===== src/rtl/vec_mem_sequencer.sv =====
// vec_mem_sequencer: sits between the load/store stage and a single-word RAM port.
// Vector stores are split into LANES word writes and vector loads are gathered from
// LANES word reads. Scalar accesses take one beat. Requests that would run past the
// end of the RAM are answered with resp_err and never reach the memory.
module vec_mem_sequencer #(
   parameter int S    = 32,
   parameter int V    = 192,
   parameter int SIZE = 30015
) (
   input  logic         clk,
   input  logic         rst_n,
   input  logic         req_valid,
   output logic         req_ready,
   input  logic         req_we,
   input  logic         req_isVector,
   input  logic [S-1:0] req_addr,
   input  logic [V-1:0] req_wd,
   output logic         resp_valid,
   input  logic         resp_ready,
   output logic [V-1:0] resp_rd,
   output logic         resp_err,
   output logic         mem_we,
   output logic [S-1:0] mem_addr,
   output logic [S-1:0] mem_wd,
   input  logic [S-1:0] mem_rd
);

   localparam int LANES = V / S;
   localparam int LW    = $clog2(LANES + 1);

   localparam logic [1:0] ST_IDLE  = 2'd0;
   localparam logic [1:0] ST_WRITE = 2'd1;
   localparam logic [1:0] ST_READ  = 2'd2;
   localparam logic [1:0] ST_RESP  = 2'd3;

   logic [1:0]    state_q,    state_d;
   logic [LW-1:0] lane_q,     lane_d;
   logic [LW-1:0] last_q,     last_d;
   logic [V-1:0]  wd_q,       wd_d;
   logic [V-1:0]  resp_rd_q,  resp_rd_d;
   logic          resp_err_q, resp_err_d;
   logic          mem_we_q,   mem_we_d;
   logic [S-1:0]  mem_addr_q, mem_addr_d;
   logic [S-1:0]  mem_wd_q,   mem_wd_d;

   // One bit wider than the address so that addr+n cannot wrap past zero.
   logic [S:0]    req_n;
   logic [S:0]    req_end;
   logic          req_oob;

   // Bounds check of the incoming request: last word touched must be below SIZE.
   always_comb begin
      req_n   = req_isVector ? (S+1)'(LANES) : (S+1)'(1);
      req_end = {1'b0, req_addr} + req_n;
      req_oob = (req_end > (S+1)'(SIZE));
   end

   // Next-state and next-output logic for the beat sequencer.
   always_comb begin
      state_d    = state_q;
      lane_d     = lane_q;
      last_d     = last_q;
      wd_d       = wd_q;
      resp_rd_d  = resp_rd_q;
      resp_err_d = resp_err_q;
      mem_we_d   = 1'b0;
      mem_addr_d = mem_addr_q;
      mem_wd_d   = mem_wd_q;

      case (state_q)
         ST_IDLE: begin
            if (req_valid) begin
               lane_d     = '0;
               last_d     = req_isVector ? LW'(LANES - 1) : '0;
               resp_rd_d  = '0;
               resp_err_d = 1'b0;
               if (req_oob) begin
                  state_d    = ST_RESP;
                  resp_err_d = 1'b1;
               end else if (req_we) begin
                  // Beat 0 is launched straight from the request; the rest of the
                  // store data is kept pre-shifted so lane k is always at the bottom.
                  state_d    = ST_WRITE;
                  mem_we_d   = 1'b1;
                  mem_addr_d = req_addr;
                  mem_wd_d   = req_wd[S-1:0];
                  wd_d       = req_wd >> S;
               end else begin
                  state_d    = ST_READ;
                  mem_addr_d = req_addr;
               end
            end
         end

         ST_WRITE: begin
            if (lane_q == last_q) begin
               state_d = ST_RESP;
            end else begin
               mem_we_d   = 1'b1;
               mem_addr_d = mem_addr_q + S'(1);
               mem_wd_d   = wd_q[S-1:0];
               wd_d       = wd_q >> S;
               lane_d     = lane_q + LW'(1);
            end
         end

         ST_READ: begin
            // RAM answers combinationally for the address on mem_addr this cycle.
            for (int k = 0; k < LANES; k++) begin
               if (lane_q == LW'(k)) begin
                  resp_rd_d[k*S +: S] = mem_rd;
               end
            end
            if (lane_q == last_q) begin
               state_d = ST_RESP;
            end else begin
               mem_addr_d = mem_addr_q + S'(1);
               lane_d     = lane_q + LW'(1);
            end
         end

         ST_RESP: begin
            if (resp_ready) begin
               state_d = ST_IDLE;
            end
         end

         default: begin
            state_d = ST_IDLE;
         end
      endcase
   end

   // State, lane counter and all externally visible registers.
   always_ff @(posedge clk) begin
      if (!rst_n) begin
         state_q    <= ST_IDLE;
         lane_q     <= '0;
         last_q     <= '0;
         resp_rd_q  <= '0;
         resp_err_q <= 1'b0;
         mem_we_q   <= 1'b0;
         mem_addr_q <= '0;
         mem_wd_q   <= '0;
      end else begin
         state_q    <= state_d;
         lane_q     <= lane_d;
         last_q     <= last_d;
         resp_rd_q  <= resp_rd_d;
         resp_err_q <= resp_err_d;
         mem_we_q   <= mem_we_d;
         mem_addr_q <= mem_addr_d;
         mem_wd_q   <= mem_wd_d;
      end
   end

   // Pending store lanes; only meaningful while a write burst is in flight.
   always_ff @(posedge clk) begin
      wd_q <= wd_d;
   end

   assign req_ready  = (state_q == ST_IDLE);
   assign resp_valid = (state_q == ST_RESP);
   assign resp_rd    = resp_rd_q;
   assign resp_err   = resp_err_q;
   assign mem_we     = mem_we_q;
   assign mem_addr   = mem_addr_q;
   assign mem_wd     = mem_wd_q;

endmodule


===== config.mk =====
export PLATFORM = ihp-sg13g2
export DESIGN_NAME = vec_mem_sequencer
export DESIGN_NICKNAME = d
export VERILOG_FILES = /design/src/rtl/vec_mem_sequencer.sv
export SDC_FILE = /design/constraint.sdc
export NUM_CORES = 1
export LEC_CHECK = 0
export ABC_AREA = 1
export BUFFER_PORTS_ARGS = -buffer_cell sg13g2_buf_2
export CAP_MARGIN = 15
export CORE_ASPECT_RATIO = 0.75
export CORE_MARGIN = 18
export CORE_UTILIZATION = 45
export DETAILED_ROUTE_END_ITERATION = 12
export HOLD_SLACK_MARGIN = 0.1
export PLACE_DENSITY = 0.73
export SYNTH_ARGS = -nofsm -noshare
export SYNTH_HDL_FRONTEND = slang
export SYNTH_SLANG_ARGS = --single-unit
export TNS_END_PERCENT = 10

===== constraint.sdc =====
create_clock -name clk -period 2.5 [get_ports clk]
set_clock_uncertainty 0.15 [all_clocks]
set_input_delay 0.5 -clock clk [delete_from_list [all_inputs] [get_ports clk]]
set_output_delay 0.5 -clock clk [all_outputs]
set_load 0.05 [all_outputs]

Yosys cells after proc, flatten, opt, wreduce, memory -nomap -nowiden. Cells that the tools add are included.

Register bits after elaboration: 458. Bits in latches: 0. Bits in writable memories: 0. ROM bits: 0. Output and inout bits: 260. Word-level logic and storage cells: 96. Memories: 0.

Add/sub/neg operators: 3. Multiply operators: 0. Divide/modulo/power cells: 0. $lt $le $gt $ge: 1. Eq/ne operators: 22. Shifts and indexed selects: 0. Muxes and demuxes: 39. Bitwise logic cells: 0. Reduce and logical (&&, ||, !) cells: 17.

Operators with widths (count): 192-bit 2-to-1 mux (5); 192-bit one-hot mux with 2 select lines (2); 32-bit 2-to-1 mux (13); 32-bit one-hot mux with 2 select lines (2); 32-bit by 3-bit adder with 33-bit output (1); 33-bit by 15-bit > comparator with 1-bit output (second input constant) (1); 32-bit by 1-bit adder with 32-bit output (second input constant) (1); 3-bit AND reduction (8); 2-bit != test (second input constant) (10); 3-bit 2-to-1 mux (4); 2-bit 2-to-1 mux (5); 3-bit by 2-bit == test with 1-bit output (second input constant) (2); 3-bit == test (second input constant) (2); 2-bit by 1-bit != test with 1-bit output (second input constant) (3); 2-bit one-hot mux with 3 select lines (1); 3-bit one-hot mux with 2 select lines (1); 2-bit nonzero test (3); 1-bit 2-to-1 mux (5); 5-bit AND reduction (1); 2-bit == test (second input constant) (2); 4-bit AND reduction (1); 3-bit by 1-bit adder with 3-bit output (second input constant) (1); 3-bit by 1-bit == test with 1-bit output (second input constant) (1); 3-bit == test (1); 6 further kinds (6).

Logic depth before layout (Yosys ltp). Gate-level depths: netlist of run 1.

Word-level depth: 6. Mapped depth: 20. Mapped depth without buffers: 16.

Least setup slack after synthesis of run 1. Ideal clock, no wire load.

Kind: register to register. From: register mem_addr_q[1] (netlist: mem_addr[1]). To: register mem_addr_q[31] (netlist: mem_addr[31]). Setup time: 0.118 ns. Arrival: 2.408 ns. Slack: -0.176 ns. Stages on the path, launching flop included: 21. Buffers on the path: 4. Clock period less this slack: 2.676 ns. Path through: dfrbpq_1 -> buf_8 -> nand3_1 -> buf_4 -> nor3_2 -> nand4_1 -> buf_4 -> nor3_2 -> nand4_1 -> buf_4 -> nor3_2 -> nand4_1 -> nor3_2 -> nand4_1 -> nor3_2 -> nand4_1 -> nand2_1 -> nand2_2 -> nand2_2 -> nand2_2 -> nor2b_2.

Longest elaborated chain between the ends: 3.

RTL lines: from (decl) (RTL line 43) `logic [S-1:0] mem_addr_q, mem_addr_d;`; from (signal assigned) (RTL line 152) `mem_addr_q <= mem_addr_d;`; 32-bit by 1-bit adder with 32-bit output (RTL line 100, 117); 32-bit 2-to-1 mux (RTL line 96, 114); 32-bit one-hot mux with 2 select lines (RTL line 70) `case (state_q)`.

No other way between the ends. The select of a mux whose other input is x is not followed. A chain may end at the register's enable or synchronous reset.

Worst setup path after layout of run 1.
From: input port req_isVector. To: register mem_wd_q[28] (netlist: mem_wd[28]).

Longest elaborated chain between the ends: 5.

RTL lines: from (decl) (RTL line 15) `input logic req_isVector,`; 3-bit 2-to-1 mux (RTL line 53) `req_n = req_isVector ? (S+1)'(LANES) : (S+1)'(1);`; 32-bit by 3-bit adder with 33-bit output (RTL line 54) `req_end = {1'b0, req_addr} + req_n;`; 33-bit by 15-bit > comparator with 1-bit output (RTL line 55) `req_oob = (req_end > (S+1)'(SIZE));`; 2-bit != test (no line); 5-bit AND reduction (no line); to (signal assigned) (RTL line 153) `mem_wd_q <= mem_wd_d;`; to (decl) (RTL line 44) `logic [S-1:0] mem_wd_q, mem_wd_d;`.

No other way between the ends.

==> impl_metrics.toml, run 1 <==
[timing]
relSlewSlack = 0.866
slew_violations = 0
drv_fanout = 0
fmax_ghz = 0.412
rsz0062_at_grt = "true"
period_minus_slack_ps = 2430
final.period_utilization = 0.971
whs_ps = 132
finalWorstSetupSlack_ps = 72.2
hold_viol = 0
worst_pin_slew_ps = 336
finalSetupViolCount = 0
final.setup.tns_ps = 0

[floorplan]
die_area_um2 = 100000
die_width_um = 360
rows = 64
fp.dieH_um = 279
coreArea_um2 = 78300
io_pins = 522
n_tap_cell = 0
start_util = 0.453

[detailed_routing]
wirelength_um = 93500
wl_metal4_um = 2770
drtAntennaViolNets = 0
vias = 18500
viasPerCell = 5.50
detail_route.wl_per_cell_um = 27.8
wl_metal3_um = 41300
drc = 0
drt-metal2-wl_um = 49400
first_pass_iters = 5
drt_iter0_markers = 1278

[cts]
cts_buffer_depth = 3
htreeDepth = 3
cts.clk_slew.worst_paths_ps = 30
cts_tree = "built"
clock_sink_count = 424
clk_latency_ps = 280
ctsRootBufferMaster = "buf_16"
cts_buffers = 62

[worst_setup_path]
endpoint = "mem_wd[28]"
crit_fanout = 8
rr_worst_depth = 17
crit_arrival_ps = 2430
worstReg2RegEnd = "mem_addr[31]"
critical_path_required_ps = 2500
critical_path_class = "primary input to register"
cp-start-kind = "primary input"
cp-end-kind = "register"
critPathLaunch = "req_isVector"
r2r-start = "mem_addr[1]"
rrSetupSlack_ps = 80

[layout]
drive_gt1_frac = 0.216
area_delta_synth_final_pct = 36.1
final_area_um2 = 48200
fillCellCount = 4085
num-nets-final = 3624
diodes = 0

[synth]
yosysSeqAreaShare = 0.586
synth_ff_type = "dfrbpq_1"
ys_ff_latch = 424
yosysWarningCount = 1
synth_area_um2 = 35400
ys_types = 32
avgSynthCellArea_um2 = 16.0
syn_inst = 2212

[hold_path]
hold_class = "register to register"
hp-start = "wd_q[159]"

[grt]
grt_usage = 0.117
grt-ovfl-total = 0
grt_pass1_vias = 18600
grt_first_pass_wirelength_um = 137000
antenna_found_initial = 0
grt_max_degree = 9

[power_and_ir_drop]
power_uw = 28100
ir_drop_uv = 9960
leakagePower_uw = 2.18
powerDensity_nw_per_um2 = 583

[status]
outcome = "finished clean"

[placed_design]
place_area_um2 = 44700
dpl_worst_slack_ps = -622
gp_congestion = 0.616
hpwl_um = 77200
port_buffers = 521

[run]
maxCapViolCount = 0
==> layout make-up <==
class	count	area [µm²]	share of cell area
Clock buffer	65	2950	0.0611
Inverter	216	1190	0.0246
Multi-Input combinational cell	1387	12100	0.252
Sequential cell	424	20800	0.431
Tie cell	424	3080	0.0638
Timing Repair Buffer	847	8100	0.168
==> critical path: stages <==
cell and delay (ps):
buf_2 90, o21ai_1 60, nand2_1 40, nand4_1 150, buf_4 130, nor4_2 150, nand2_2 80, or4_1 230
nor2_1 80, nor2_1 50, nor3_2 140, nand3_1 90, buf_2 110, nand2_2 40, buf_8 90, buf_8 90
buf_8 80, buf_8 70, o21ai_1 50, a21oi_1 90
==> worst min-delay path by stage <==
stage,endpoint,slack [ps],cells after the start
global placement,mem_wd[24],130,2
global route,mem_wd[15],150,2
CTS,wd_q[159],140,2
floorplan,wd_q[159],120,2
finish,wd_q[159],130,2
detailed placement,wd_q[159],130,2
==> cells in the mapped netlist, types with 5 or more instances <==
master | number | share of area
o21ai_1 | 441 | 0.11
dfrbpq_1 | 424 | 0.59
a21oi_1 | 417 | 0.11
nand2_1 | 218 | 0.045
inv_1 | 214 | 0.033
nor2_1 | 184 | 0.038
buf_1 | 176 | 0.036
nand3_1 | 42 | 0.011
nand4_1 | 10 | 0.0031
nor2b_1 | 10 | 0.0026
nor3_1 | 10 | 0.0026
a221oi_1 | 6 | 0.0025
nand2b_1 | 6 | 0.0015
nor3_2 | 5 | 0.0023
xnor2_1 | 5 | 0.0020
==> stage by stage <==
step,util,instances
2_1_floorplan,-,2635
3_3_place_gp,0.571,3278
3_5_place_dp,0.571,3280
4_1_cts,0.610,3353
5_1_grt,0.616,3363
6_report,0.616,3363
==> kinds of logic after synthesis <==
kind of cell,Yosys count,share of synthesized area
xor+xnor,7,0.00287
other cells,1,0.000205
buf+inv,400,0.0731
simple gates,507,0.112
compound gates,873,0.225
flops,424,0.586
==> layout by cell type, fill, tap and decap left out, types with 4 or more instances in the layout <==
master and count:
nand3b_1 4, buf_2 561, inv_1 213, nand2b_1 6, buf_16 67, nor2_1 184, nand2_2 21, a21o_1 4
a21oi_1 417, xnor2_1 5, nor3_1 9, a221oi_1 6, nand3_1 42, buf_4 10, nand4_1 10, buf_8 48
nand2_1 201, nor3_2 6, o21ai_1 441, tiehi 424, nor2b_1 10, buf_1 226, dfrbpq_1 421
==> what timing repair did <==
action / in CTS / in global routing
pin swaps: 4 / 8
setup endpoints to repair: 203 / 212
hold buffers: 0 / 0
endpoints found under the hold margin: 0 / 0
setup buffers: 9 / 13
resized for setup: 6 / 78
==> per-layer routing <==
metal,vias to the layer above,share of wire,GRT usage
Metal1,9617,-,-
Metal3,417,0.44,0.190
Metal2,8463,0.53,0.287
Metal4,0,0.030,0.00266
Metal5,-,0,0
==> registers in the layout (all words and copies together), names as in the netlist <==
| signal | count |
|---|---|
| resp_rd | 192 |
| wd_q | 160 |
| mem_addr | 32 |
| mem_wd | 32 |
| lane_q | 3 |
| state_q | 2 |
| last_q | 1 |
| mem_we | 1 |
| resp_err | 1 |
==> power breakdown <==
| group | switching, µW | total [µW] | internal (µW) |
|---|---|---|---|
| Clock | 2010 | 5790 | 3780 |
| Combinational | 6110 | 8870 | 2760 |
| Sequential | 859 | 13500 | 12600 |
Note: power is estimated with default switching activity, not from simulation.
==> inputs of run 2 (changes only) <==
- CORE_ASPECT_RATIO: 0.75 -> unset
- CTS_BUF_LIST: unset -> sg13g2_buf_8
- clock period: 2.5 -> 2.1 ns (I/O delays scaled with it)
==> run 2 against run 1 <==
The run now ends with setup timing unresolved. Sequential power up 19%. Worst hold slack improved by 3.3 ps. Total power is 13% higher. Die area down 0.21%. First-iteration DRC count is 23% lower. Via count is 2.6% higher. Final cell count grew 2.1%. Final area grew 1.6%. Critical path type is now register to register.
==> impl_metrics.toml, run 2 (synthesis gave the netlist of run 1 again) <==
[status]
outcome = "finished, violations left"
violations = "setup timing"

[placed_design]
dpl_worst_slack_ps = -511
gp_congestion = 0.632
hpwl_um = 79300
place_area_um2 = 45400
port_buffers = 521

[worst_setup_path]
cp-start-kind = "register"
crit_fanout = 3
crit_arrival_ps = 2510
critical_path_class = "register to register"
cp-end-kind = "register"
rr_worst_depth = 18
critical_path_required_ps = 2150

[cts]
cts_buffers = 62
htreeDepth = 3
clock_sink_count = 424
ctsRootBufferMaster = "buf_8"
cts_buffer_depth = 3
clk_latency_ps = 320
cts_tree = "built"
cts.clk_slew.worst_paths_ps = 40

[timing]
final.setup.tns_ps = -7020
finalWorstSetupSlack_ps = -361
fmax_ghz = 0.406
final.period_utilization = 1.17
drv_fanout = 0
hold_viol = 0
relSlewSlack = 0.854
whs_ps = 136
period_minus_slack_ps = 2460
rsz0062_at_grt = "true"
worst_pin_slew_ps = 367
finalSetupViolCount = 143
slew_violations = 0

[hold_path]
hold_class = "register to register"
holdPathStages = 2

[floorplan]
start_util = 0.458
die_area_um2 = 100000
rows = 73
coreArea_um2 = 77400
n_tap_cell = 0
fp.dieH_um = 317
die_width_um = 317
io_pins = 522

[layout]
area_delta_synth_final_pct = 38.3
final_area_um2 = 49000
final_common_cell = "buf_2"
drive_gt1_frac = 0.244
largest_reg_flops = 192
final_cell_mix = "buf_2 (560), o21ai_1 (441), tiehi (424)"
num-nets-final = 3693
diodes = 0

[grt]
grt_usage = 0.121
grt_pass1_vias = 19000
antenna_found_initial = 1
grt_first_pass_wirelength_um = 140000
grt-ovfl-total = 0
grt_max_degree = 9

[detailed_routing]
viasPerCell = 5.53
first_pass_iters = 5
vias = 19000
wirelength_um = 96400
drtAntennaViolNets = 0
drt_iter0_markers = 978
detail_route.wl_per_cell_um = 28.1
drc = 0

[power_and_ir_drop]
powerDensity_nw_per_um2 = 649
power_uw = 31800
leakagePower_uw = 2.11
ir_drop_uv = 18600

[run]
maxCapViolCount = 0
[run 2: repair_timing]
item	CTS	global route
setup buffers	33	10
endpoints found under the hold margin	17	2
gates resized for setup	48	171
hold buffers	17	2
endpoints found under the setup margin	119	235
pin swaps	9	16
[run 2: power by group]
group          internal [µW]  switching, µW
clock                   2280           1980
sequential             15000           1020
combinational           3870           7650
[run 2: critical path: stages (launching register included)]
cell and delay, ps:
dfrbpq_2 190, nand3_1 120, nor3_2 110, nand4_1 210
nor3_2 130, nand4_1 110, buf_2 110, nor3_2 110
nand4_1 180, nor3_2 120, nand4_1 130, buf_2 120
nor3_2 120, nand4_1 190, nand2_1 90, nand2_2 50
nand2_2 30, nand2_2 40, nor2b_2 50
[run 2: layer usage]
layer   track usage  wire length [µm]  share of wire  up-vias
Metal1            -                 -              -     9744
Metal3        0.192             42000           0.44      514
Metal4      0.00370              4000          0.042        2
Metal2        0.298             50300           0.52     8710
Metal5            0                49        0.00051        -
[run 2: area by class of cell]
cell class	count	area, µm²
clock buffers	65	1530
fillers	3890	28400
inverters	216	1200
multi-input cells	1387	12500
flip-flops and latches	424	20800
tie cells	424	3080
repair buffers	916	9950
[run 2: worst paths after layout]
kind	startpoint	to	slack, ps
min reg2reg	mem_wd[25]	mem_wd[25]	140
max	mem_addr[1]	mem_addr[31]	-360
max reg2reg	mem_addr[1]	mem_addr[31]	-360
min	mem_wd[25]	mem_wd[25]	140
[run 2: per-stage QoR]
step,util,cells
floorplan,-,2635
global placement,0.587,3332
detailed placement,0.587,3334
CTS,0.616,3425
global route,0.633,3432
finish,0.633,3432
==> inputs of run 3 (changes only) <==
- CORE_MARGIN: 18 -> 20
- RECOVER_POWER: unset -> 100
==> run 3 against run 2 <==
The run still ends with setup timing unresolved. Total power down 1.5%. First-iteration DRC count increased by 4.1%. Combinational power decreased by 4%. Worst setup slack worse by 62 ps. Global-route usage rose by 0.060 points. Final cell count increased by 0.26%. Worst hold slack is essentially flat. Die area is 2.5% higher. Sequential power hardly changed.
==> impl_metrics.toml, run 3 (synthesis gave the netlist of run 1 again) <==
[worst_setup_path]
r2r-start = "mem_addr[2]"
critical_path_required_ps = 2150
worstReg2RegEnd = "mem_addr[31]"
crit_path_max_incr_delay_ps = 200
critPathLaunch = "mem_addr[2]"
crit_arrival_ps = 2580
crit_chain = "nand3_1 -> nor3_2 -> nand4_1 -> buf_4 -> nor3_2 -> nand4_1 -> nor3_2 -> nand4_1 -> nor3_2 -> nand4_1 -> buf_2 -> nor3_2 -> nand4_1 -> nand2_1 -> nand2_2 -> nand2_2 -> nand2_2 -> nor2b_2"
endpoint = "mem_addr[31]"
cp-end-kind = "register"
rr_worst_depth = 18
crit_fanout = 4
cp_slowest_cell = "nand4_1"
rrSetupSlack_ps = -420
critical_path_class = "register to register"
cp-start-kind = "register"

[cts]
cts_buffer_depth = 3
cts_buffers = 62
clk_latency_ps = 330
ctsRootBufferMaster = "buf_8"
htreeDepth = 3
cts.clk_slew.worst_paths_ps = 40
cts_tree = "built"
clock_sink_count = 424

[power_and_ir_drop]
netSwitchingPower_uw = 10700
clkPwrFrac = 0.137
ir_drop_uv = 12000
swShare = 0.341
powerDensity_nw_per_um2 = 650
p_comb_frac = 0.352
power_report.internal_total_uw = 20600
seq_power_share = 0.511
leakagePower_uw = 2.11

[layout]
drive_gt1_frac = 0.159
area_delta_synth_final_pct = 35.9
largest_reg_flops = 192
num-nets-final = 3702
final_cell_mix = "buf_1 (519), o21ai_1 (441), tiehi (424)"
diodes = 0
final_common_cell = "buf_1"

[timing]
drv_fanout = 0
relSlewSlack = 0.858
final.period_utilization = 1.20
whs_ps = 135
hold_viol = 0
rsz0062_at_grt = "true"
final.setup.tns_ps = -29690
fmax_ghz = 0.396
slew_violations = 0
worst_pin_slew_ps = 356
period_minus_slack_ps = 2520
finalWorstSetupSlack_ps = -423
finalSetupViolCount = 223

[run]
maxCapViolCount = 0

[floorplan]
die_width_um = 321
io_pins = 522
n_tap_cell = 0
rows = 73
coreArea_um2 = 77400
fp.dieH_um = 321
start_util = 0.458
die_area_um2 = 103000

[grt]
grt_max_degree = 9
grt_first_pass_wirelength_um = 143000
grt_pass1_vias = 19300
antenna_found_initial = 0
grt_usage = 0.121
grt-ovfl-total = 0

[placed_design]
gp_congestion = 0.630
hpwl_um = 80600
port_buffers = 521

[detailed_routing]
detail_route.wl_per_cell_um = 28.8
drtAntennaViolNets = 0
vias = 19300
first_pass_iters = 5
drc = 0
viasPerCell = 5.60
drt_iter0_markers = 1018
wirelength_um = 99200

[status]
outcome = "finished, violations left"
violations = "setup timing"

[hold_path]
hp-start = "mem_wd[5]"
hold_class = "register to register"
holdPathStages = 2
## run 3: through the flow
stage	power (µW)	utilization	std cells	setup slack, ps	cell area (µm²)
after floorplan	22600	-	2635	-473	38800
after global placement	26400	0.586	3327	-401	45300
after detailed placement	26700	0.586	3328	-689	45300
after CTS	31400	0.622	3434	-362	48100
after global routing	32600	0.622	3441	-637	48100
final	31300	0.622	3441	-423	48100
## run 3: worst min path at each step
stage / slack, ps / to
6_report: 140 / mem_wd[5]
5_1_grt: 100 / wd_q[142]
4_1_cts: 100 / wd_q[142]
3_5_place_dp: 130 / mem_wd[5]
3_3_place_gp: 130 / mem_wd[8]
2_1_floorplan: 120 / wd_q[159]
## run 3: power by group through the flow
stage	Combinational (µW)	Sequential, µW	Clock [µW]
6_report	11000	16000	4290
5_1_grt	11900	16200	4590
4_1_cts	11100	16000	4320
3_5_place_dp	10600	16100	0
3_3_place_gp	10400	16000	0
2_1_floorplan	4170	18400	0
## run 3: metal layers
layer   wire length [µm]  track usage  vias to the layer above
Metal5                15            0                        -
Metal2             51100        0.301                     8892
Metal3             43200        0.189                      631
Metal4              4890      0.00712                        4
Metal1                 -            -                     9759
## run 3: cell type report
type | count | area [µm²]
clock buffers | 65 | 1530
fillers | 4071 | 29200
inverters | 216 | 1190
multi-input cells | 1387 | 12400
flip-flops and latches | 424 | 20800
tie cells | 424 | 3080
repair buffers | 925 | 9200
## run 3: timing repair
action / in CTS / in global routing
cloned: 0 / 0
pin swaps: 13 / 24
endpoints found under the hold margin: 22 / 1
resized for setup: 103 / 83
hold buffers: 22 / 1
setup buffers: 19 / 16
endpoints found under the setup margin: 222 / 225
## run 3: worst max-delay path: cells and delay by family, from the launching register on
kind,cells,cell delay [ps]
buffers and inverters,2,240
flip-flops,1,190
AND/OR/NAND/NOR,16,1830
